This design was run with modified .lib files in place of the original ASAP7 PDK's. Gate delays, capacitances and power were changed (see the excerpt below), so these are not the results of the original ASAP7. The PDK's .lef, .gds and wire RC files are unchanged.

$ cat src/rtl/lc3_pipe_ctrl.sv
// LC-3 five-stage pipeline controller: startup ramp, memory parking, branch flush, bypass selects.
// Optional build macro LC3_CTRL_BYPASS_EN enables the execute-to-decode bypass flags.
//
// state   | meaning
// STARTUP | ramp stage enables in order after reset
// RUN     | normal flow, stalls while instruction memory is not ready
// MEM_IND | LDI/STI indirect address read outstanding
// MEM_RW  | data read or write outstanding
// FLUSH   | two cycles of fetch-only after a taken branch

module lc3_pipe_ctrl (
    input  logic        clock,
    input  logic        reset,
    input  logic        complete_instr,
    input  logic        complete_data,
    input  logic [15:0] IR,
    input  logic [15:0] IR_Exec,
    input  logic [2:0]  NZP,
    input  logic [2:0]  psr,
    output logic        enable_updatePC,
    output logic        enable_fetch,
    output logic        enable_decode,
    output logic        enable_execute,
    output logic        enable_writeback,
    output logic [1:0]  mem_state,
    output logic        br_taken,
    output logic        bypass_alu_1,
    output logic        bypass_alu_2
);

`ifdef LC3_CTRL_BYPASS_EN
    localparam bit BYPASS_EN = 1'b1;
`else
    localparam bit BYPASS_EN = 1'b0;
`endif

    typedef enum logic [2:0] {STARTUP, RUN, MEM_IND, MEM_RW, FLUSH} state_t;

    localparam logic [1:0] MS_READ  = 2'd0;
    localparam logic [1:0] MS_WRITE = 2'd1;
    localparam logic [1:0] MS_IND   = 2'd2;
    localparam logic [1:0] MS_IDLE  = 2'd3;

    state_t     state;
    logic [1:0] ramp_cnt;
    logic       flush_cnt;
    logic       op_store;
    logic [4:0] en;

    logic [3:0] op_x, op_d;
    logic       is_load_x, is_store_x, is_ind_x, is_mem_x, is_alu_x, br_cond;
    logic       src1_user_d, src2_reg_d;
    logic       unused_bits;

    assign op_x = IR_Exec[15:12];
    assign op_d = IR[15:12];

    assign is_load_x  = (op_x == 4'b0010) || (op_x == 4'b0110) || (op_x == 4'b1010);
    assign is_store_x = (op_x == 4'b0011) || (op_x == 4'b0111) || (op_x == 4'b1011);
    assign is_ind_x   = (op_x == 4'b1010) || (op_x == 4'b1011);
    assign is_mem_x   = is_load_x || is_store_x;
    assign is_alu_x   = (op_x == 4'b0001) || (op_x == 4'b0101) || (op_x == 4'b1001) || (op_x == 4'b1110);
    assign br_cond    = ((op_x == 4'b0000) && (|(NZP & psr))) || (op_x == 4'b1100);

    // Decode-stage instructions that read SR1 / BaseR from IR[8:6]
    assign src1_user_d = (op_d == 4'b0001) || (op_d == 4'b0101) || (op_d == 4'b1001) ||
                         (op_d == 4'b1110) || (op_d == 4'b0011) || (op_d == 4'b0111) ||
                         (op_d == 4'b1011) || (op_d == 4'b0110) || (op_d == 4'b1100);
    assign src2_reg_d  = ((op_d == 4'b0001) || (op_d == 4'b0101)) && !IR[5];

    assign br_taken     = !reset && (state == RUN) && br_cond;
    assign bypass_alu_1 = BYPASS_EN && !reset && is_alu_x && src1_user_d && (IR[8:6] == IR_Exec[11:9]);
    assign bypass_alu_2 = BYPASS_EN && !reset && is_alu_x && src2_reg_d && (IR[2:0] == IR_Exec[11:9]);

    assign unused_bits = ^{IR[11:9], IR[4:3], IR_Exec[8:0]};

    assign {enable_updatePC, enable_fetch, enable_decode, enable_execute, enable_writeback} = en;

    always_ff @(posedge clock) begin
        if (reset) begin
            state     <= STARTUP;
            ramp_cnt  <= 2'd0;
            flush_cnt <= 1'b0;
            op_store  <= 1'b0;
            en        <= 5'b00000;
            mem_state <= MS_IDLE;
        end else begin
            case (state)
                STARTUP: begin
                    ramp_cnt <= ramp_cnt + 2'd1;
                    en       <= {2'b11, ramp_cnt >= 2'd1, ramp_cnt >= 2'd2, ramp_cnt == 2'd3};
                    if (ramp_cnt == 2'd3) state <= RUN;
                end
                RUN: begin
                    if (!complete_instr) begin
                        en <= 5'b00000;
                    end else if (enable_execute && is_mem_x) begin
                        en       <= 5'b00000;
                        op_store <= is_store_x;
                        if (is_ind_x) begin
                            state     <= MEM_IND;
                            mem_state <= MS_IND;
                        end else begin
                            state     <= MEM_RW;
                            mem_state <= is_store_x ? MS_WRITE : MS_READ;
                        end
                    end else if (br_cond) begin
                        state     <= FLUSH;
                        flush_cnt <= 1'b1;
                        en        <= 5'b11000;
                    end else begin
                        en <= 5'b11111;
                    end
                end
                MEM_IND: begin
                    if (complete_data) begin
                        state     <= MEM_RW;
                        mem_state <= op_store ? MS_WRITE : MS_READ;
                    end
                end
                MEM_RW: begin
                    if (complete_data) begin
                        state     <= RUN;
                        mem_state <= MS_IDLE;
                        en        <= {4'b1111, !op_store};
                    end
                end
                FLUSH: begin
                    // Down-counter: flush enables stay up for two cycles in total
                    if (flush_cnt == 1'b0) begin
                        state <= RUN;
                        en    <= 5'b11111;
                    end else begin
                        flush_cnt <= flush_cnt - 1'b1;
                    end
                end
                default: state <= STARTUP;
            endcase
        end
    end

endmodule

$ cat config.mk
export PLATFORM = asap7
export DESIGN_NAME = lc3_pipe_ctrl
export DESIGN_NICKNAME = d
export VERILOG_FILES = /design/src/rtl/lc3_pipe_ctrl.sv
export SDC_FILE = /design/constraint.sdc
export NUM_CORES = 1
export LEC_CHECK = 0
export BC_NLDM_LIB_FILES = /design/modified/asap7sc7p5t_AO_RVT_FF_nldm_211120.lib /design/modified/asap7sc7p5t_INVBUF_RVT_FF_nldm_220122.lib /design/modified/asap7sc7p5t_OA_RVT_FF_nldm_211120.lib /design/modified/asap7sc7p5t_SIMPLE_RVT_FF_nldm_211120.lib /design/modified/asap7sc7p5t_SEQ_RVT_FF_nldm_220123.lib
export BUFFER_PORTS_ARGS = -buffer_cell BUFx2_ASAP7_75t_R
export CORE_MARGIN = 1.2
export CORE_UTILIZATION = 35
export CORNER = BC
export CTS_CLUSTER_DIAMETER = 10
export DETAILED_ROUTE_END_ITERATION = 16
export HOLD_SLACK_MARGIN = 8.0
export PLACE_DENSITY = 0.74
export SYNTH_ARGS = -nofsm -noshare
export SYNTH_HDL_FRONTEND = slang
export SYNTH_SLANG_ARGS = --single-unit
$ cat constraint.sdc
# times in ps, capacitances in fF
create_clock -name clock -period 490 [get_ports clock]
set_input_delay 49 -clock clock [delete_from_list [all_inputs] [get_ports clock]]
set_output_delay 49 -clock clock [all_outputs]
set_load 5 [all_outputs]
$ cat asap7_excerpts/config.mk
# From asap7/config.mk (excerpt)
# A value set with ?= is a default, which the design's own settings replace.
export DONT_USE_CELLS          = *x1p*_ASAP7* *xp*_ASAP7*
export DONT_USE_CELLS          += SDF* ICG*
export MIN_ROUTING_LAYER       ?= M2
export MIN_CLK_ROUTING_LAYER   ?= M4
export MAX_ROUTING_LAYER       ?= M7
$ cat asap7_excerpts/tech.lef
# From asap7/lef/asap7_tech_1x_201209.lef (excerpt)
LAYER M2
  TYPE ROUTING ;
  DIRECTION HORIZONTAL ;
  WIDTH 0.018 ;
  PITCH 0.045 0.036 ;
END M2
LAYER M3
  TYPE ROUTING ;
  DIRECTION VERTICAL ;
  PITCH 0.036 ;
  WIDTH 0.018 ;
END M3
LAYER M4
  TYPE ROUTING ;
  DIRECTION HORIZONTAL ;
  PITCH 0.048 ;
  WIDTH 0.024 ;
END M4
LAYER M5
  TYPE ROUTING ;
  DIRECTION VERTICAL ;
  PITCH 0.048 ;
  WIDTH 0.024 ;
END M5
LAYER M6
  TYPE ROUTING ;
  DIRECTION HORIZONTAL ;
  PITCH 0.064 ;
  WIDTH 0.032 ;
END M6
LAYER M7
  TYPE ROUTING ;
  DIRECTION VERTICAL ;
  PITCH 0.064 ;
  WIDTH 0.032 ;
  TYPE ROUTING ;
  DIRECTION VERTICAL ;
END M7
# From asap7/lef/asap7sc7p5t_28_R_1x_220121a.lef (excerpt)
SITE asap7sc7p5t
  CLASS CORE ;
  SIZE 0.054 BY 0.270 ;
END asap7sc7p5t
$ cat asap7_excerpts/setRC.tcl
# From asap7/setRC.tcl (excerpt)
# kohm/um and fF/um, for estimates until the routed wires are extracted.
set_layer_rc -layer M2 -resistance 4.62311E-02 -capacitance 1.84542E-01
set_layer_rc -layer M3 -resistance 3.63251E-02 -capacitance 1.53955E-01
set_layer_rc -layer M4 -resistance 2.03083E-02 -capacitance 1.89434E-01
set_layer_rc -layer M5 -resistance 1.93005E-02 -capacitance 1.71593E-01
set_layer_rc -layer M6 -resistance 1.18619E-02 -capacitance 1.76146E-01
set_layer_rc -layer M7 -resistance 1.25311E-02 -capacitance 1.47030E-01
set_wire_rc -signal -resistance 3.23151E-02 -capacitance 1.73323E-01
set_wire_rc -clock -resistance 5.13971E-02 -capacitance 1.44549E-01
$ cat asap7_excerpts/modified/cells.lib
/* modified .lib: these are not the original PDK's values */
/* An excerpt, not the whole library; the values are the modified ones that the flow read. It holds,
   for a selection of cell families, the type with the most instances after synthesis (run 1). It
   also covers part of the worst setup path after synthesis (run 1). Some of that path's arcs have
   their delay table, with only the index points near the path's slews and loads. Where several
   tables fit an arc's edges, the slowest sets its delay; tables that set no delay on this path are
   left out. Further tables are examples, with their first few index points only. Units and nominal
   conditions, the same in each file, are given once. Other cells, attributes and tables are
   omitted. */
/* /design/modified/asap7sc7p5t_AO_RVT_FF_nldm_211120.lib (modified) */
library (asap7sc7p5t_AO_RVT_FF_nldm_211120) {
  delay_model : table_lookup;
  capacitive_load_unit (1,ff);
  leakage_power_unit : "1pW";
  time_unit : "1ps";
  voltage_unit : "1V";
  input_threshold_pct_fall : 50;
  input_threshold_pct_rise : 50;
  nom_voltage : 0.77;
  output_threshold_pct_fall : 50;
  output_threshold_pct_rise : 50;
  slew_lower_threshold_pct_fall : 10;
  slew_lower_threshold_pct_rise : 10;
  slew_upper_threshold_pct_fall : 90;
  slew_upper_threshold_pct_rise : 90;
  lu_table_template (delay_template_7x7_x1) {
    variable_1 : input_net_transition;
    variable_2 : total_output_net_capacitance;
  }
  cell (AO21x1_ASAP7_75t_R) {
    area : 0.08748;
    leakage_power () {
      value : 49.2091;
    }
    pin (Y) {
      direction : output;
      function : "(A1 * A2) + (B)";
      timing () {
        related_pin : "A1";
        timing_sense : positive_unate;
        timing_type : combinational;
        cell_rise (delay_template_7x7_x1) {
          index_1 ("5, 10, 20");
          index_2 ("0.72, 1.44");
          values ( \
            "19.0735, 22.5922", \
            "20.4316, 23.956", \
            "22.6802, 26.2691" \
          );
        }
      }
    }
    pin (A1) {
      direction : input;
      capacitance : 0.861811;
    }
    pin (A2) {
      direction : input;
      capacitance : 0.8815;
    }
    pin (B) {
      direction : input;
      capacitance : 0.881904;
    }
  }
}
/* /design/modified/asap7sc7p5t_INVBUF_RVT_FF_nldm_220122.lib (modified) */
library (asap7sc7p5t_INVBUF_RVT_FF_nldm_211120) {
  lu_table_template (delay_template_7x7_x1) {
    variable_1 : input_net_transition;
    variable_2 : total_output_net_capacitance;
  }
  cell (BUFx2_ASAP7_75t_R) {
    area : 0.0729;
    leakage_power () {
      value : 75.6714;
    }
    pin (Y) {
      direction : output;
      function : "A";
      timing () {
        related_pin : "A";
        timing_sense : positive_unate;
        timing_type : combinational;
        cell_rise (delay_template_7x7_x1) {
          index_1 ("5, 10, 20");
          index_2 ("1.44, 2.88");
          values ( \
            "18.8645, 22.2643", \
            "21.1312, 24.5224", \
            "25.1483, 28.5183" \
          );
        }
      }
    }
    pin (A) {
      direction : input;
      capacitance : 0.8194;
    }
  }
  cell (INVx1_ASAP7_75t_R) {
    area : 0.04374;
    leakage_power () {
      value : 20.5482;
    }
    pin (Y) {
      direction : output;
      function : "!A";
    }
    pin (A) {
      direction : input;
      capacitance : 0.820459;
    }
  }
  cell (INVx3_ASAP7_75t_R) {
    area : 0.0729;
    pin (Y) {
      direction : output;
      function : "!A";
      timing () {
        related_pin : "A";
        timing_sense : negative_unate;
        timing_type : combinational;
        cell_fall (delay_template_7x7_x1) {
          index_1 ("20, 40, 80");
          index_2 ("5.76, 11.52, 23.04");
          values ( \
            "18.2797, 26.4053, 40.5303", \
            "23.4832, 34.3111, 50.8457", \
            "29.9935, 44.4727, 66.2314" \
          );
        }
      }
    }
    pin (A) {
      direction : input;
      capacitance : 2.35134;
    }
  }
}
/* /design/modified/asap7sc7p5t_OA_RVT_FF_nldm_211120.lib (modified) */
library (asap7sc7p5t_OA_RVT_FF_nldm_211120) {
  lu_table_template (delay_template_7x7_x1) {
    variable_1 : input_net_transition;
    variable_2 : total_output_net_capacitance;
  }
  power_lut_template (power_template_7x7_x1) {
    variable_1 : input_transition_time;
    variable_2 : total_output_net_capacitance;
  }
  cell (OA21x2_ASAP7_75t_R) {
    area : 0.10206;
    leakage_power () {
      value : 54.4608;
    }
    pin (Y) {
      direction : output;
      function : "(A1 * B) + (A2 * B)";
      timing () {
        related_pin : "A1";
        timing_sense : positive_unate;
        timing_type : combinational;
        cell_rise (delay_template_7x7_x1) {
          index_1 ("40, 80");
          index_2 ("1.44, 2.88");
          values ( \
            "45.7852, 50.6819", \
            "56.1793, 61.1423" \
          );
        }
      }
      internal_power () {
        related_pin : "B";
        when : "(!A1 * A2)";
        rise_power (power_template_7x7_x1) {
          index_1 ("5, 10");
          index_2 ("1.44, 2.88, 5.76");
          values ( \
            "0.187935, 0.196632, 0.206324", \
            "0.182828, 0.190948, 0.201155" \
          );
        }
      }
    }
    pin (A1) {
      direction : input;
      capacitance : 0.834782;
    }
    pin (A2) {
      direction : input;
      capacitance : 0.875462;
    }
    pin (B) {
      direction : input;
      capacitance : 0.859033;
    }
  }
  cell (OA222x2_ASAP7_75t_R) {
    area : 0.17496;
    pin (Y) {
      direction : output;
      function : "(A1 * B1 * C1) + (A1 * B1 * C2) + (A1 * B2 * C1) + (A1 * B2 * C2) + (A2 * B1 * C1) + (A2 * B1 * C2) + (A2 * B2 * C1) + (A2 * B2 * C2)";
      timing () {
        related_pin : "A2";
        timing_sense : positive_unate;
        timing_type : combinational;
        when : "(!A1 * !B1 * B2 * !C1 * C2)";
        cell_fall (delay_template_7x7_x1) {
          index_1 ("20, 40, 80");
          index_2 ("1.44, 2.88, 5.76, 11.52");
          values ( \
            "44.4919, 49.7597, 58.4955, 73.1865", \
            "51.72, 57.2577, 66.1254, 80.8827", \
            "62.565, 68.3664, 77.6382, 92.8536" \
          );
        }
      }
    }
    pin (A1) {
      direction : input;
      capacitance : 0.881345;
    }
    pin (A2) {
      direction : input;
      capacitance : 0.822637;
    }
    pin (B1) {
      direction : input;
      capacitance : 0.820973;
    }
    pin (B2) {
      direction : input;
      capacitance : 0.759483;
    }
    pin (C1) {
      direction : input;
      capacitance : 0.825711;
    }
    pin (C2) {
      direction : input;
      capacitance : 0.780636;
    }
  }
  cell (OAI21x1_ASAP7_75t_R) {
    area : 0.11664;
    pin (Y) {
      direction : output;
      function : "(!A1 * !A2) + (!B)";
      timing () {
        related_pin : "B";
        timing_sense : negative_unate;
        timing_type : combinational;
        when : "(!A1 * A2)";
        cell_rise (delay_template_7x7_x1) {
          index_1 ("20, 40, 80");
          index_2 ("2.88, 5.76");
          values ( \
            "22.8975, 31.4258", \
            "30.5137, 41.8321", \
            "40.6781, 56.0447" \
          );
        }
      }
    }
    pin (A1) {
      direction : input;
      capacitance : 1.67293;
    }
    pin (A2) {
      direction : input;
      capacitance : 1.45654;
    }
    pin (B) {
      direction : input;
      capacitance : 1.8615;
    }
  }
}
/* /design/modified/asap7sc7p5t_SIMPLE_RVT_FF_nldm_211120.lib (modified) */
library (asap7sc7p5t_SIMPLE_RVT_FF_nldm_250407) {
  lu_table_template (delay_template_7x7) {
    variable_1 : input_net_transition;
    variable_2 : total_output_net_capacitance;
  }
  power_lut_template (power_template_7x7) {
    variable_1 : input_transition_time;
    variable_2 : total_output_net_capacitance;
  }
  cell (AND2x2_ASAP7_75t_R) {
    area : 0.08748;
    cell_leakage_power : 40.2114;
    leakage_power () {
      value : 40.2114;
    }
    pin (Y) {
      direction : output;
      function : "(A * B)";
      timing () {
        related_pin : "A";
        timing_sense : positive_unate;
        timing_type : combinational;
        cell_rise (delay_template_7x7) {
          index_1 ("5, 10, 20");
          index_2 ("1.44, 2.88");
          values ( \
            "19.4975, 22.8361", \
            "20.7989, 24.1343", \
            "23.1215, 26.4746" \
          );
        }
      }
      internal_power () {
        related_pin : "B";
        rise_power (power_template_7x7) {
          index_1 ("5, 10");
          index_2 ("1.44, 2.88");
          values ( \
            "0.346484, 0.358055", \
            "0.341245, 0.351359" \
          );
        }
      }
    }
    pin (A) {
      direction : input;
      capacitance : 0.769117;
    }
    pin (B) {
      direction : input;
      capacitance : 0.784735;
    }
  }
  cell (NAND2x1_ASAP7_75t_R) {
    area : 0.08748;
    cell_leakage_power : 59.1485;
    leakage_power () {
      value : 59.1485;
    }
    pin (Y) {
      direction : output;
      function : "(!A) + (!B)";
      timing () {
        related_pin : "A";
        timing_sense : negative_unate;
        timing_type : combinational;
        cell_rise (delay_template_7x7) {
          index_1 ("5, 10");
          index_2 ("0.72, 1.44, 2.88");
          values ( \
            "10.7794, 13.5625, 18.9725", \
            "13.0576, 15.8574, 21.3043" \
          );
        }
      }
    }
    pin (A) {
      direction : input;
      capacitance : 1.11135;
    }
    pin (B) {
      direction : input;
      capacitance : 1.11297;
    }
  }
  cell (NOR2x1_ASAP7_75t_R) {
    area : 0.08748;
    cell_leakage_power : 25.2301;
    leakage_power () {
      value : 25.2301;
    }
    pin (Y) {
      direction : output;
      function : "(!A * !B)";
      timing () {
        related_pin : "A";
        timing_sense : negative_unate;
        timing_type : combinational;
        cell_rise (delay_template_7x7) {
          index_1 ("5, 10");
          index_2 ("0.72, 1.44");
          values ( \
            "9.26698, 11.8471", \
            "10.9315, 13.594" \
          );
        }
      }
    }
    pin (A) {
      direction : input;
      capacitance : 1.18749;
    }
    pin (B) {
      direction : input;
      capacitance : 1.20357;
    }
  }
  cell (OR3x1_ASAP7_75t_R) {
    area : 0.08748;
    cell_leakage_power : 44.4121;
    leakage_power () {
      value : 44.4121;
    }
    pin (Y) {
      direction : output;
      function : "(A) + (B) + (C)";
    }
    pin (A) {
      direction : input;
      capacitance : 0.745212;
    }
    pin (B) {
      direction : input;
      capacitance : 0.699033;
    }
    pin (C) {
      direction : input;
      capacitance : 0.736746;
    }
  }
  cell (OR3x2_ASAP7_75t_R) {
    area : 0.10206;
    pin (Y) {
      direction : output;
      function : "(A) + (B) + (C)";
      timing () {
        related_pin : "A";
        timing_sense : positive_unate;
        timing_type : combinational;
        cell_fall (delay_template_7x7) {
          index_1 ("10, 20, 40");
          index_2 ("1.44, 2.88");
          values ( \
            "49.3498, 55.3475", \
            "55.222, 61.2069", \
            "66.5081, 72.6068" \
          );
        }
      }
    }
    pin (A) {
      direction : input;
      capacitance : 0.746211;
    }
    pin (B) {
      direction : input;
      capacitance : 0.698973;
    }
    pin (C) {
      direction : input;
      capacitance : 0.733485;
    }
  }
  cell (TIELOx1_ASAP7_75t_R) {
    area : 0.04374;
    cell_leakage_power : 0.959251;
    leakage_power () {
      value : 0.959251;
    }
    pin (L) {
      direction : output;
      function : "0";
    }
  }
  cell (XNOR2x1_ASAP7_75t_R) {
    area : 0.17496;
    cell_leakage_power : 76.6823;
    leakage_power () {
      value : 76.6823;
    }
    pin (Y) {
      direction : output;
      function : "(A * B) + (!A * !B)";
      timing () {
        related_pin : "A";
        timing_sense : non_unate;
        timing_type : combinational;
        cell_rise (delay_template_7x7) {
          index_1 ("5, 10, 20");
          index_2 ("0.72, 1.44, 2.88");
          values ( \
            "13.7148, 17.3794, 24.4215", \
            "16.6159, 20.2114, 27.2477", \
            "21.1966, 25.654, 33.1725" \
          );
        }
      }
    }
    pin (A) {
      direction : input;
      capacitance : 2.08471;
    }
    pin (B) {
      direction : input;
      capacitance : 2.10706;
    }
  }
}
/* /design/modified/asap7sc7p5t_SEQ_RVT_FF_nldm_220123.lib (modified) */
library (asap7sc7p5t_SEQ_RVT_FF_nldm_220123) {
  lu_table_template (delay_template_7x7) {
    variable_1 : input_net_transition;
    variable_2 : total_output_net_capacitance;
  }
  power_lut_template (passive_power_template_7x1) {
    variable_1 : input_transition_time;
  }
  cell (DFFHQNx1_ASAP7_75t_R) {
    area : 0.2916;
    leakage_power () {
      value : 96.4467;
    }
    pin (QN) {
      direction : output;
      function : "IQN";
      timing () {
        related_pin : "CLK";
        timing_sense : non_unate;
        timing_type : rising_edge;
        cell_rise (delay_template_7x7) {
          index_1 ("5, 10, 20");
          index_2 ("2.88, 5.76, 11.52, 23.04");
          values ( \
            "64.65, 78.5072, 102.764, 148.981", \
            "66.9897, 80.8781, 105.155, 151.355", \
            "70.9395, 84.799, 109.054, 155.268" \
          );
        }
      }
    }
    pin (CLK) {
      direction : input;
      capacitance : 0.579431;
      internal_power () {
        when : "(!D * !QN)";
        fall_power (passive_power_template_7x1) {
          index_1 ("5, 10, 20");
          values ( \
            "0.715339, 0.709565, 0.704426" \
          );
        }
      }
    }
    pin (D) {
      direction : input;
      capacitance : 0.689698;
    }
    ff (IQN,IQNN) {
      clocked_on : "CLK";
      next_state : "!D";
    }
  }
}
# results with the modified .lib
; ---- Word-level counts from Yosys, hierarchy flattened
; Index checks and enable logic that the tools add are counted.
[op_classes]
n_eq_ne = 21
mux = 28
order_cmp = 2
n_addsub = 2
mul = 0
n_div = 0
reduce_logical = 24
bitwise = 1
shifts = 0
[op_table]
columns = op, n
row1 = $mux 3, 8
row2 = $mux 5, 4
row3 = $pmux 5 s4, 1
row4 = $pmux 3 s5, 1
row5 = $ne 2x2->1 const B, 7
row6 = $eq 4x4->1 const B, 3
row7 = $mux 2, 5
row8 = $eq 4x2->1 const B, 2
row9 = $eq 4x3->1 const B, 2
row10 = $logic_or 1x1->1, 7
row11 = $mux 1, 7
row12 = $eq 3x2->1 const B, 2
row13 = $pmux 2 s3, 1
row14 = $reduce_and 3->1, 2
row15 = $reduce_and 6->1, 1
row16 = $reduce_and 5->1, 1
row17 = $logic_and 1x1->1, 4
row18 = $logic_not 4->1, 1
row19 = $reduce_and 4->1, 1
row20 = $reduce_bool 4->1, 1
row21 = $and 3x3->3, 1
row22 = $eq 3x1->1 const B, 1
row23 = $eq 3x3->1 const B, 1
row24 = $logic_not 3->1, 1
row25 = other kinds (12), 13
[word_totals]
out_inout_bits = 10
inputBits = 42
regBits = 14
ram_bits = 0
mem_count = 0
mem_bits_ro = 0
elab_cells = 84
latchBits = 0

; ---- Logic depth before layout (Yosys ltp)
; Gate-level depths: netlist (run 1).
[depth]
depth_word = 8
depth_mapped = 6
mapped_depth_nobuf = 5

; ---- Worst setup path after synthesis (run 1)
; OpenSTA, ideal clock, no wires.
[synth_timing]
path_kind = flip-flop to flip-flop
start = reg state[2]
end = reg state[0]
path_slack_ps = 158.1
path_buffers = 0
required_ps = 468.8
stages_incl_launch_ff = 6
arrival_time_ps = 310.6
synth_period_minus_slack_ps = 331.9
setup_time_ps = 21.2
path_cell_list = DFFHQNx1 INVx3 OR3x2 OA222x2 OAI21x1 OA21x2
[synth_between]
elab_chain_cells = 3
word_cells_on_any_way = 13
cone_classes = eq/ne (10) / mux (1) / reduce/logical (2)
[synth_lines]
columns = item, line_no
row1 = "start, declared", 44  ; state_t state;
row2 = "start signal, assigned", 81  ; state <= STARTUP;
row3 = "start signal, assigned", 92  ; if (ramp_cnt == 2'd3) state <= RUN;
row4 = "start signal, assigned", 101  ; state <= MEM_IND;
row5 = "$eq 3x1->1, or another cell as far along", 88  ; case (state)
row6 = $ne 3x2->1 (no source line) or $ne 2x2->1 (tied branches), -
row7 = $reduce_and 6->1 (no source line), -
; Several ways; a longest one is shown, not always the timed one.
; A chain may end at the register's enable or synchronous reset.

; ---- Final worst setup path (run 1)
[layout_timing]
start = reg state[1]
end = reg state[0]
; Same word-level chain as after synthesis.

; ---- Use of the excerpt's cells after synthesis (run 1)
[synth_cells_by_type]
columns = lib_cell, n, area_um2
row1 = INVx1, 14, 0.612
row2 = DFFHQNx1, 13, 3.791
row3 = AND2x2, 9, 0.787
row4 = OA21x2, 7, 0.714
row5 = AO21x1, 6, 0.525
row6 = OR3x1, 6, 0.525
row7 = OAI21x1, 4, 0.467
row8 = NAND2x1, 4, 0.350
row9 = BUFx2, 4, 0.292
row10 = OA222x2, 1, 0.175
row11 = XNOR2x1, 1, 0.175
row12 = OR3x2, 1, 0.102
row13 = NOR2x1, 1, 0.087
row14 = INVx3, 1, 0.073
row15 = TIELOx1, 1, 0.044
row16 = other types (18), 33, 4.097
row17 = all cells, 106, 12.816

; ---- Cell delays on the worst setup path before layout (run 1)
; OpenSTA, ideal clock, no wires.
[synth_launch]
path_kind = flip-flop to flip-flop
launch_clock_arrival_ps = 0.0
[synth_arcs]
columns = lib_cell, arc, edges, in_slew_ps, fanout, load_cap_fF, cell_delay_ps
row1 = DFFHQNx1, CLK->QN, rise->rise, 0.0, 4, 5.85, 76.5
row2 = INVx3, A->Y, rise->fall, 64.6, 7, 6.14, 28.3
row3 = OR3x2, A->Y, fall->fall, 36.6, 3, 2.18, 67.7
row4 = OA222x2, A2->Y, fall->fall, 27.2, 4, 4.83, 58.4
row5 = OAI21x1, B->Y, fall->rise, 34.9, 3, 3.62, 31.3
row6 = OA21x2, A1->Y, rise->rise, 59.7, 1, 0.69, 48.3
[synth_capture]
arrival_time_ps = 310.6
required_ps = 468.8
path_slack_ps = 158.1

# results with the modified .lib
==> results of run 1 <==
-- flip-flops by register name, summed over array words and instances (netlist names) --
signal,flops
en,4
flush_cnt,1
mem_state,2
op_store,1
ramp_cnt,2
state,3
-- report_power, final --
group	total, W	leakage, nW	switching, W	internal, W
clock network	0.0000264	0.151	0.0000151	0.0000112
registers	0.0000726	1.29	0.0000151	0.0000575
logic	0.000116	4.26	0.0000719	0.0000437
total	0.000215	5.71	0.000102	0.000112
-- cells in the mapped netlist (2+ instances only) --
library cell,count,share of area (%)
AOI221x1,2,3.2
AND2x2,9,6.1
INVx1,14,4.8
OR4x2,2,1.8
AND3x1,6,4.1
OAI21x1,4,3.6
AOI21x1,2,1.8
OR3x1,6,4.1
AO22x1,2,2.0
AO21x1,6,4.1
BUFx2,4,2.3
OR2x2,2,1.4
NAND2x1,4,2.7
AND5x1,2,1.8
OA21x2,7,5.6
DFFHQNx1,13,30
OA211x2,3,2.7
AOI211x1,3,4.1
-- worst paths after layout --
kind | startpoint | to | cells past startpoint
worst max-delay path | state[1] | state[0] | 5
worst min-delay path | reset | en[0] | 2
worst max register to register | state[1] | state[0] | 5
worst min register to register | en[3] | en[3] | 1
-- worst max-delay path, stage by stage, from the launching register on --
cell and delay (ps):
DFFHQNx1 123, INVx8 23, OR3x2 67, OA222x2 61, OAI21x1 34, OA21x2 50
-- per-stage QoR --
stage	cell area [µm²]	util (%)
global placement	15.2	44.6
CTS	15.5	45.5
detailed placement	15.2	44.6
finish	15.5	45.5
global route	15.5	45.5
floorplan	12.9	-
-- per-layer routing --
metal  global-route usage [%]  share of wire, %  routed length [µm]
M3                       8.67                43                 108
M5                       1.18               3.2                   8
M6                          0                 0                   0
M4                       2.56                14                  35
M7                          0                 0                   0
M2                       10.5                39                  99
-- area by class of cell --
type / count / area share [%]
tap: 42 / 7.92
inverter: 16 / 5.38
multi-input combinational: 70 / 49.2
tie: 2 / 0.566
sequential: 13 / 24.5
clock buffer: 4 / 1.89
timing repair buffer: 22 / 10.5
-- cell usage in the layout, fill, tap and decap left out, drive strengths merged, types with 2 or more instances in the layout --
master / instances
AND2: 9
AND3: 6
AND4: 2
AND5: 2
AO21: 6
AO22: 2
AOI21: 2
AOI211: 3
AOI221: 2
BUF: 26
DFFHQN: 13
INV: 16
NAND2: 4
OA21: 7
OA211: 3
OAI21: 4
OR2: 2
OR3: 7
OR4: 3
TIELO: 2
-- kinds of logic (layout without fill, tap and decap cells) --
| group | count (synthesis) | after routing | share of synthesized area, % |
|---|---|---|---|
| other | 1 | 2 | 0.341 |
| AO/OA/AOI/OAI | 32 | 32 | 30.7 |
| AND/OR/NAND/NOR | 36 | 36 | 26.1 |
| flip-flops | 13 | 13 | 29.6 |
| XOR/XNOR | 2 | 2 | 2.62 |
| buffers and inverters | 22 | 42 | 10.7 |
==> results.py, run 1 <==
metrics = {
    "timing": {
        "relSlewSlack_pct": 54.4,
        "holdWs_ps": 30.8,
        "setup_viol": 0,
        "period_share_pct": 76.3,
        "rsz0062_at_grt": "false",
        "finalWorstPathRequiredPeriod_ps": 374,
        "tns_ps": 0,
        "tightest_slew_ps": 146,
        "final_max_slew_viol_count": 0,
        "final-hold-violation-count": 0,
        "fmax_mhz": 2680,
        "skew_ps": 3.97,
        "setup_ws_ps": 116,
    },
    "grt": {
        "grt_pass1_vias": 971,
        "overflow": 0,
        "track_usage_pct": 4.67,
        "grt_pass1_wl_um": 420,
        "grt_max_degree": 12,
    },
    "pwr": {
        "powerDensity_nw_per_um2": 13900,
        "power.total_w": 0.000215,
        "ir_drop_uv": 3070,
        "leakage_nw": 5.71,
    },
    "placed_design": {
        "portBuffers": 21,
        "gp_congestion": 0.479,
        "dpl.hpwl_um": 206,
        "placement.setup.worst_slack_ps": 121,
        "dp.cells": 165,
    },
    "route": {
        "via_per_inst": 5.86,
        "via_count": 991,
        "wl_per_cell_um": 1.49,
        "ant_nets": 0,
        "initialDrtViolationCount": 16,
        "wirelength_um": 252,
        "drt-pass1-iter-count": 2,
        "drc": 0,
    },
    "synth": {
        "synth_ff_type": "DFFHQNx1",
        "syn_avg_cell_area_um2": 0.121,
        "synth-seq-cells": 13,
        "ys_async_sr_fraction_pct": 0,
        "synth.distinct_cells": 33,
        "yosys_warnings": 1,
        "syn-cell-area_um2": 12.8,
        "synthCells": 106,
        "ys_seq_area_share_pct": 29.6,
    },
    "final_layout": {
        "syn2layout_area_growth_pct": 20.6,
        "drive_gt1_share_pct": 44.1,
        "n_antenna_cell": 0,
        "fill_cells": 199,
        "regArea_um2": 3.79,
        "multi_input_area_um2": 7.61,
        "fin_cells": 169,
        "nets": 170,
    },
    "hold_path": {
        "hold_path.class": "input pin to flip-flop",
    },
    "clock_tree": {
        "cts.clk_slew.worst_paths_ps": 29,
        "htree_levels": 1,
        "cts_tree": "built",
        "clk_latency_ps": 50,
        "cts_hold_buf": 0,
        "clk_path_buf_depth": 2,
        "cts_resized": 0,
        "cts-root-buf": "BUFx2",
        "post-cts-setup-buffer-count": 0,
        "cts_sinks": 13,
        "numCtsBuffers": 3,
    },
    "outcome": {
        "status": "complete, no violations",
    },
    "floorplanning": {
        "initial_core_util_pct": 37.7,
        "core_um2": 34.0,
        "die_h_um": 8.45,
        "top_level_ports": 52,
        "die_x_um": 8.45,
        "num_rows": 21,
        "dieArea_um2": 71.4,
    },
    "setup_path": {
        "r2r_slack_ps": 116,
        "path_max_fanout": 10,
        "crit_type": "flip-flop to flip-flop",
        "cp-start-kind": "flip-flop",
        "worstSetupEndpointType": "flip-flop",
        "crit_arrival_ps": 411,
        "crit_required_ps": 527,
    },
    "job": {
        "maxCapViolCount": 0,
    },
}
Power figures use the tool's default switching activity.
==> run 2, diff against run 1 <==
- clock period: 490 -> 380 ps (I/O delays scaled with it)
# results with the modified .lib
==> results.py, run 2 (synthesis results as in run 1) <==
metrics = {
    "outcome": {
        "status": "complete, no violations",
    },
    "final_layout": {
        "syn2layout_area_growth_pct": 21.4,
        "largest_register_ffs": 4,
        "reg_top3": "en: 4 flops, state: 3 flops",
        "top_register": "en",
        "final_common_cell": "BUFx2",
        "nets": 171,
        "fill_cells": 168,
        "regArea_um2": 3.81,
        "drive_gt1_share_pct": 45.3,
        "most-common-layout-cells": "25 x BUFx2, 14 x INVx1, 12 x DFFHQNx1",
        "n_antenna_cell": 0,
        "multi_input_area_um2": 7.61,
    },
    "pwr": {
        "leakage_nw": 5.87,
        "ir_drop_uv": 3990,
        "powerDensity_nw_per_um2": 17800,
    },
    "setup_path": {
        "crit_required_ps": 416,
        "worst-path-stages": 5,
        "crit_type": "flip-flop to flip-flop",
        "crit_path_top_delay_cell": "DFFHQNx2",
        "worstSetupEndpointType": "flip-flop",
        "r2r_slack_ps": 21,
        "crit_arrival_ps": 395,
        "cp_num_buf_inv": 1,
        "critical_path.top_delay_family": "compound AO/OA/AOI/OAI gates",
        "cp-start-kind": "flip-flop",
        "max_stage_delay_ps": 97,
        "worstPathCellList": "INVx3 -> OR3x2 -> OA222x2 -> OAI21x1 -> OA21x2",
        "ff2ff_path_depth": 5,
        "path_max_fanout": 9,
    },
    "timing": {
        "skew_ps": 3.98,
        "relSlewSlack_pct": 72.2,
        "final_max_slew_viol_count": 0,
        "period_share_pct": 94.6,
        "fmax_mhz": 2780,
        "tightest_slew_ps": 88.9,
        "rsz0062_at_grt": "false",
        "setup_viol": 0,
        "holdWs_ps": 21.5,
        "final-hold-violation-count": 0,
        "finalWorstPathRequiredPeriod_ps": 359,
        "tns_ps": 0,
    },
    "grt": {
        "grtUsagem4_pct": 3.16,
        "grtUsagem2_pct": 9.35,
        "busiest_layer": "M2",
        "grt_pass1_wl_um": 407,
        "grt_util_m3_pct": 8.63,
        "overflow": 0,
        "grt_pass1_vias": 980,
        "track_usage_pct": 4.49,
        "grt_max_degree": 12,
    },
    "placed_design": {
        "dpl.hpwl_um": 206,
        "gp_congestion": 0.482,
        "portBuffers": 21,
    },
    "floorplanning": {
        "top_level_ports": 52,
        "initial_core_util_pct": 37.7,
        "dieArea_um2": 71.4,
        "core_um2": 34.0,
        "num_rows": 21,
        "die_x_um": 8.45,
        "die_h_um": 8.45,
    },
    "job": {
        "maxCapViolCount": 0,
    },
    "route": {
        "drt-pass1-iter-count": 2,
        "ant_nets": 0,
        "wirelength_um": 246,
        "via_count": 1000,
        "wl_per_cell_um": 1.45,
        "via_per_inst": 5.88,
        "initialDrtViolationCount": 30,
        "drc": 0,
    },
    "clock_tree": {
        "cts.clk_slew.worst_paths_ps": 26,
        "clk_path_buf_depth": 2,
        "cts_sinks": 13,
        "clk_latency_ps": 50,
        "cts_tree": "built",
        "cts-root-buf": "BUFx2",
        "numCtsBuffers": 3,
        "cts_hold_buf": 0,
        "htree_levels": 1,
        "post-cts-setup-buffer-count": 0,
    },
    "hold_path": {
        "hold_depth": 2,
        "hold_path.class": "input pin to flip-flop",
    },
}
==> run 2: cell types whose count changed in the layout (fill, tap and decap cells not counted) <==
cell and change:
BUFx3 +1, DFFHQNx1 -1, DFFHQNx2 +1
==> run 2: per-stage QoR <==
step                util, %  cells  cell area, µm²  total power [W]  setup WS, ps
floorplan                 -    107            12.9         0.000222          48.1
global placement       44.9    166            15.3         0.000244          2.23
detailed placement     44.9    166            15.3         0.000245          4.77
CTS                    45.7    170            15.5         0.000278         0.321
global route           45.8    170            15.6         0.000287          13.0
finish                 45.8    170            15.6         0.000277          20.6
==> run 2: layer usage <==
metal	wire length, µm	vias up
M1	-	415
M2	96	517
M3	109	59
M4	32	9
M5	7	0
M6	0	0
M7	0	-
==> run 2: worst register-to-register path, stage delays in order, from the launching register on <==
cell and delay, ps:
DFFHQNx2 97, INVx3 32, OR3x2 72, OA222x2 60, OAI21x1 35, OA21x2 50
==> run 2: final timing paths <==
path	startpoint	to
worst max-delay path	state[2]	state[0]
worst min-delay path	reset	en[3]
worst max register to register	state[2]	state[0]
worst min register to register	en[3]	en[3]
==> run 2: repair_timing <==
item / 4_1_cts / 5_1_grt
endpoints found under the setup margin: 0 / 2
resized for setup: 0 / 1
endpoints found under the hold margin: 0 / 0
==> run 2: final cells by class <==
type,count,area share (%)
tie cells,2,0.562
flip-flops and latches,13,24.5
inverters,16,5.34
multi-input cells,70,48.9
repair buffers,23,11.0
well taps,42,7.87
clock buffers,4,1.87
==> run 2: report_power, final <==
| part | switching (W) | internal (W) | leakage [nW] |
|---|---|---|---|
| Sequential | 0.0000231 | 0.0000747 | 1.32 |
| Combinational | 0.0000889 | 0.0000565 | 4.40 |
| Clock | 0.0000192 | 0.0000145 | 0.151 |
==> run 3, diff against run 2 <==
- BUFFER_PORTS_ARGS: -buffer_cell BUFx2_ASAP7_75t_R -> -buffer_cell BUFx3_ASAP7_75t_R
- CORE_UTILIZATION: 35 -> 40
- PLACE_DENSITY: 0.74 -> 0.82
# results with the modified .lib
==> results.py, run 3 (synthesis results as in run 1) <==
metrics = {
    "floorplanning": {
        "core_um2": 30.3,
        "top_level_ports": 52,
        "num_rows": 20,
        "dieArea_um2": 65.0,
        "die_h_um": 8.06,
        "initial_core_util_pct": 42.3,
        "die_x_um": 8.06,
    },
    "timing": {
        "tightest_slew_ps": 111,
        "finalWorstPathRequiredPeriod_ps": 365,
        "rsz0062_at_grt": "false",
        "setup_viol": 0,
        "final_max_slew_viol_count": 0,
        "relSlewSlack_pct": 65.3,
        "period_share_pct": 96.0,
        "final-hold-violation-count": 0,
        "holdWs_ps": 12.0,
        "skew_ps": 3.78,
        "setup_ws_ps": 15.1,
        "fmax_mhz": 2740,
        "tns_ps": 0,
    },
    "hold_path": {
        "whs_endpoint": "en[0]",
        "hold_depth": 2,
        "hp-start": "reset",
        "hold_path.class": "input pin to flip-flop",
    },
    "final_layout": {
        "most-common-layout-cells": "23 x BUFx3, 14 x INVx1, 13 x DFFHQNx1",
        "nets": 171,
        "largest_register_ffs": 4,
        "final_common_cell": "BUFx3",
        "top_register": "en",
        "fin_cells": 168,
        "n_antenna_cell": 0,
        "reg_top3": "en: 4 flops, state: 3 flops",
        "syn2layout_area_growth_pct": 23.2,
        "drive_gt1_share_pct": 44.5,
        "final_util_pct": 52.1,
    },
    "setup_path": {
        "path_max_fanout": 7,
        "r2r_slack_ps": 15,
        "cp-start-kind": "flip-flop",
        "worstSetupEndpointType": "flip-flop",
        "crit_path_top_delay_cell": "DFFHQNx1",
        "crit_arrival_ps": 402,
        "r2r-end": "state[0]",
        "timing.rr.start": "state[2]",
        "crit_required_ps": 417,
        "max_stage_delay_ps": 98,
        "ff2ff_path_depth": 5,
        "crit_type": "flip-flop to flip-flop",
        "crit_path_start": "state[2]",
        "worstPathCellList": "INVx3 -> OR3x2 -> OA222x2 -> OAI21x1 -> OA21x2",
    },
    "outcome": {
        "status": "complete, no violations",
    },
    "clock_tree": {
        "numCtsBuffers": 3,
        "cts_resized": 0,
        "clk_latency_ps": 50,
        "clk_path_buf_depth": 2,
        "post-cts-setup-buffer-count": 0,
        "htree_levels": 1,
        "cts_tree": "built",
        "cts.clk_slew.worst_paths_ps": 29,
        "cts_hold_buf": 0,
        "cts-root-buf": "BUFx2",
        "cts_sinks": 13,
    },
    "grt": {
        "grt_pass1_wl_um": 422,
        "track_usage_pct": 4.83,
        "grt_pass1_vias": 982,
        "grt_max_degree": 12,
        "overflow": 0,
    },
    "placed_design": {
        "portBuffers": 21,
        "placement.setup.worst_slack_ps": 18.3,
        "dp.cells": 164,
        "dpl.hpwl_um": 212,
        "gp_congestion": 0.487,
    },
    "route": {
        "wl_per_cell_um": 1.51,
        "initialDrtViolationCount": 37,
        "drt-pass1-iter-count": 3,
        "via_per_inst": 5.89,
        "ant_nets": 0,
        "wirelength_um": 253,
        "drc": 0,
        "via_count": 990,
    },
    "pwr": {
        "powerDensity_nw_per_um2": 17800,
        "leakage_nw": 6.31,
        "ir_drop_uv": 6610,
    },
    "job": {
        "maxCapViolCount": 0,
    },
}
[run 3: cell count changes in the layout (fill, tap and decap cells not counted)]
cell | before | now
BUFx2 | 25 | 4
DFFHQNx1 | 12 | 13
DFFHQNx2 | 1 | 0
BUFx3 | 2 | 23
[run 3: critical path: cells and delay by family, from the launching register on]
kind	cells	cell delay, ps
simple gates	1	74
flops	1	98
buf+inv	1	34
compound gates	3	144
[run 3: layout make-up]
class | instances | area [µm²]
Tie cell | 2 | 0.0875
Tap cell | 40 | 1.17
Fill cell | 158 | 14.5
Sequential cell | 13 | 3.79
Multi-Input combinational cell | 70 | 7.61
Inverter | 16 | 0.831
Clock buffer | 4 | 0.292
Timing Repair Buffer | 23 | 2.01
[run 3: how the worst max path moves through the flow]
stage / to / depth (start not counted) / slack (ps)
floorplan: state[0] / 5 / 48
global placement: state[0] / 5 / 18
detailed placement: state[0] / 5 / 18
CTS: state[0] / 5 / 16
global route: state[0] / 5 / 4
finish: state[0] / 5 / 15
[run 3: routing by layer]
layer  global-route usage, %  wire length [µm]
M7                         0                 0
M6                         0                 0
M5                      1.08                 4
M4                      2.60                29
M3                      9.29               117
M2                      10.6               101
[run 3: per-stage QoR]
stage                     instance area (µm²)  power (W)
after floorplan                          12.9   0.000222
after global placement                   15.5   0.000248
after detailed placement                 15.5   0.000250
after CTS                                15.8   0.000282
after global routing                     15.8   0.000291
final                                    15.8   0.000282
[run 3: where the power goes]
part	leakage (nW)	total (W)	internal, W	switching [W]
logic	4.86	0.000151	0.0000606	0.0000905
registers	1.29	0.0000967	0.0000742	0.0000225
clock network	0.151	0.0000338	0.0000145	0.0000193
total	6.31	0.000282	0.000149	0.000132
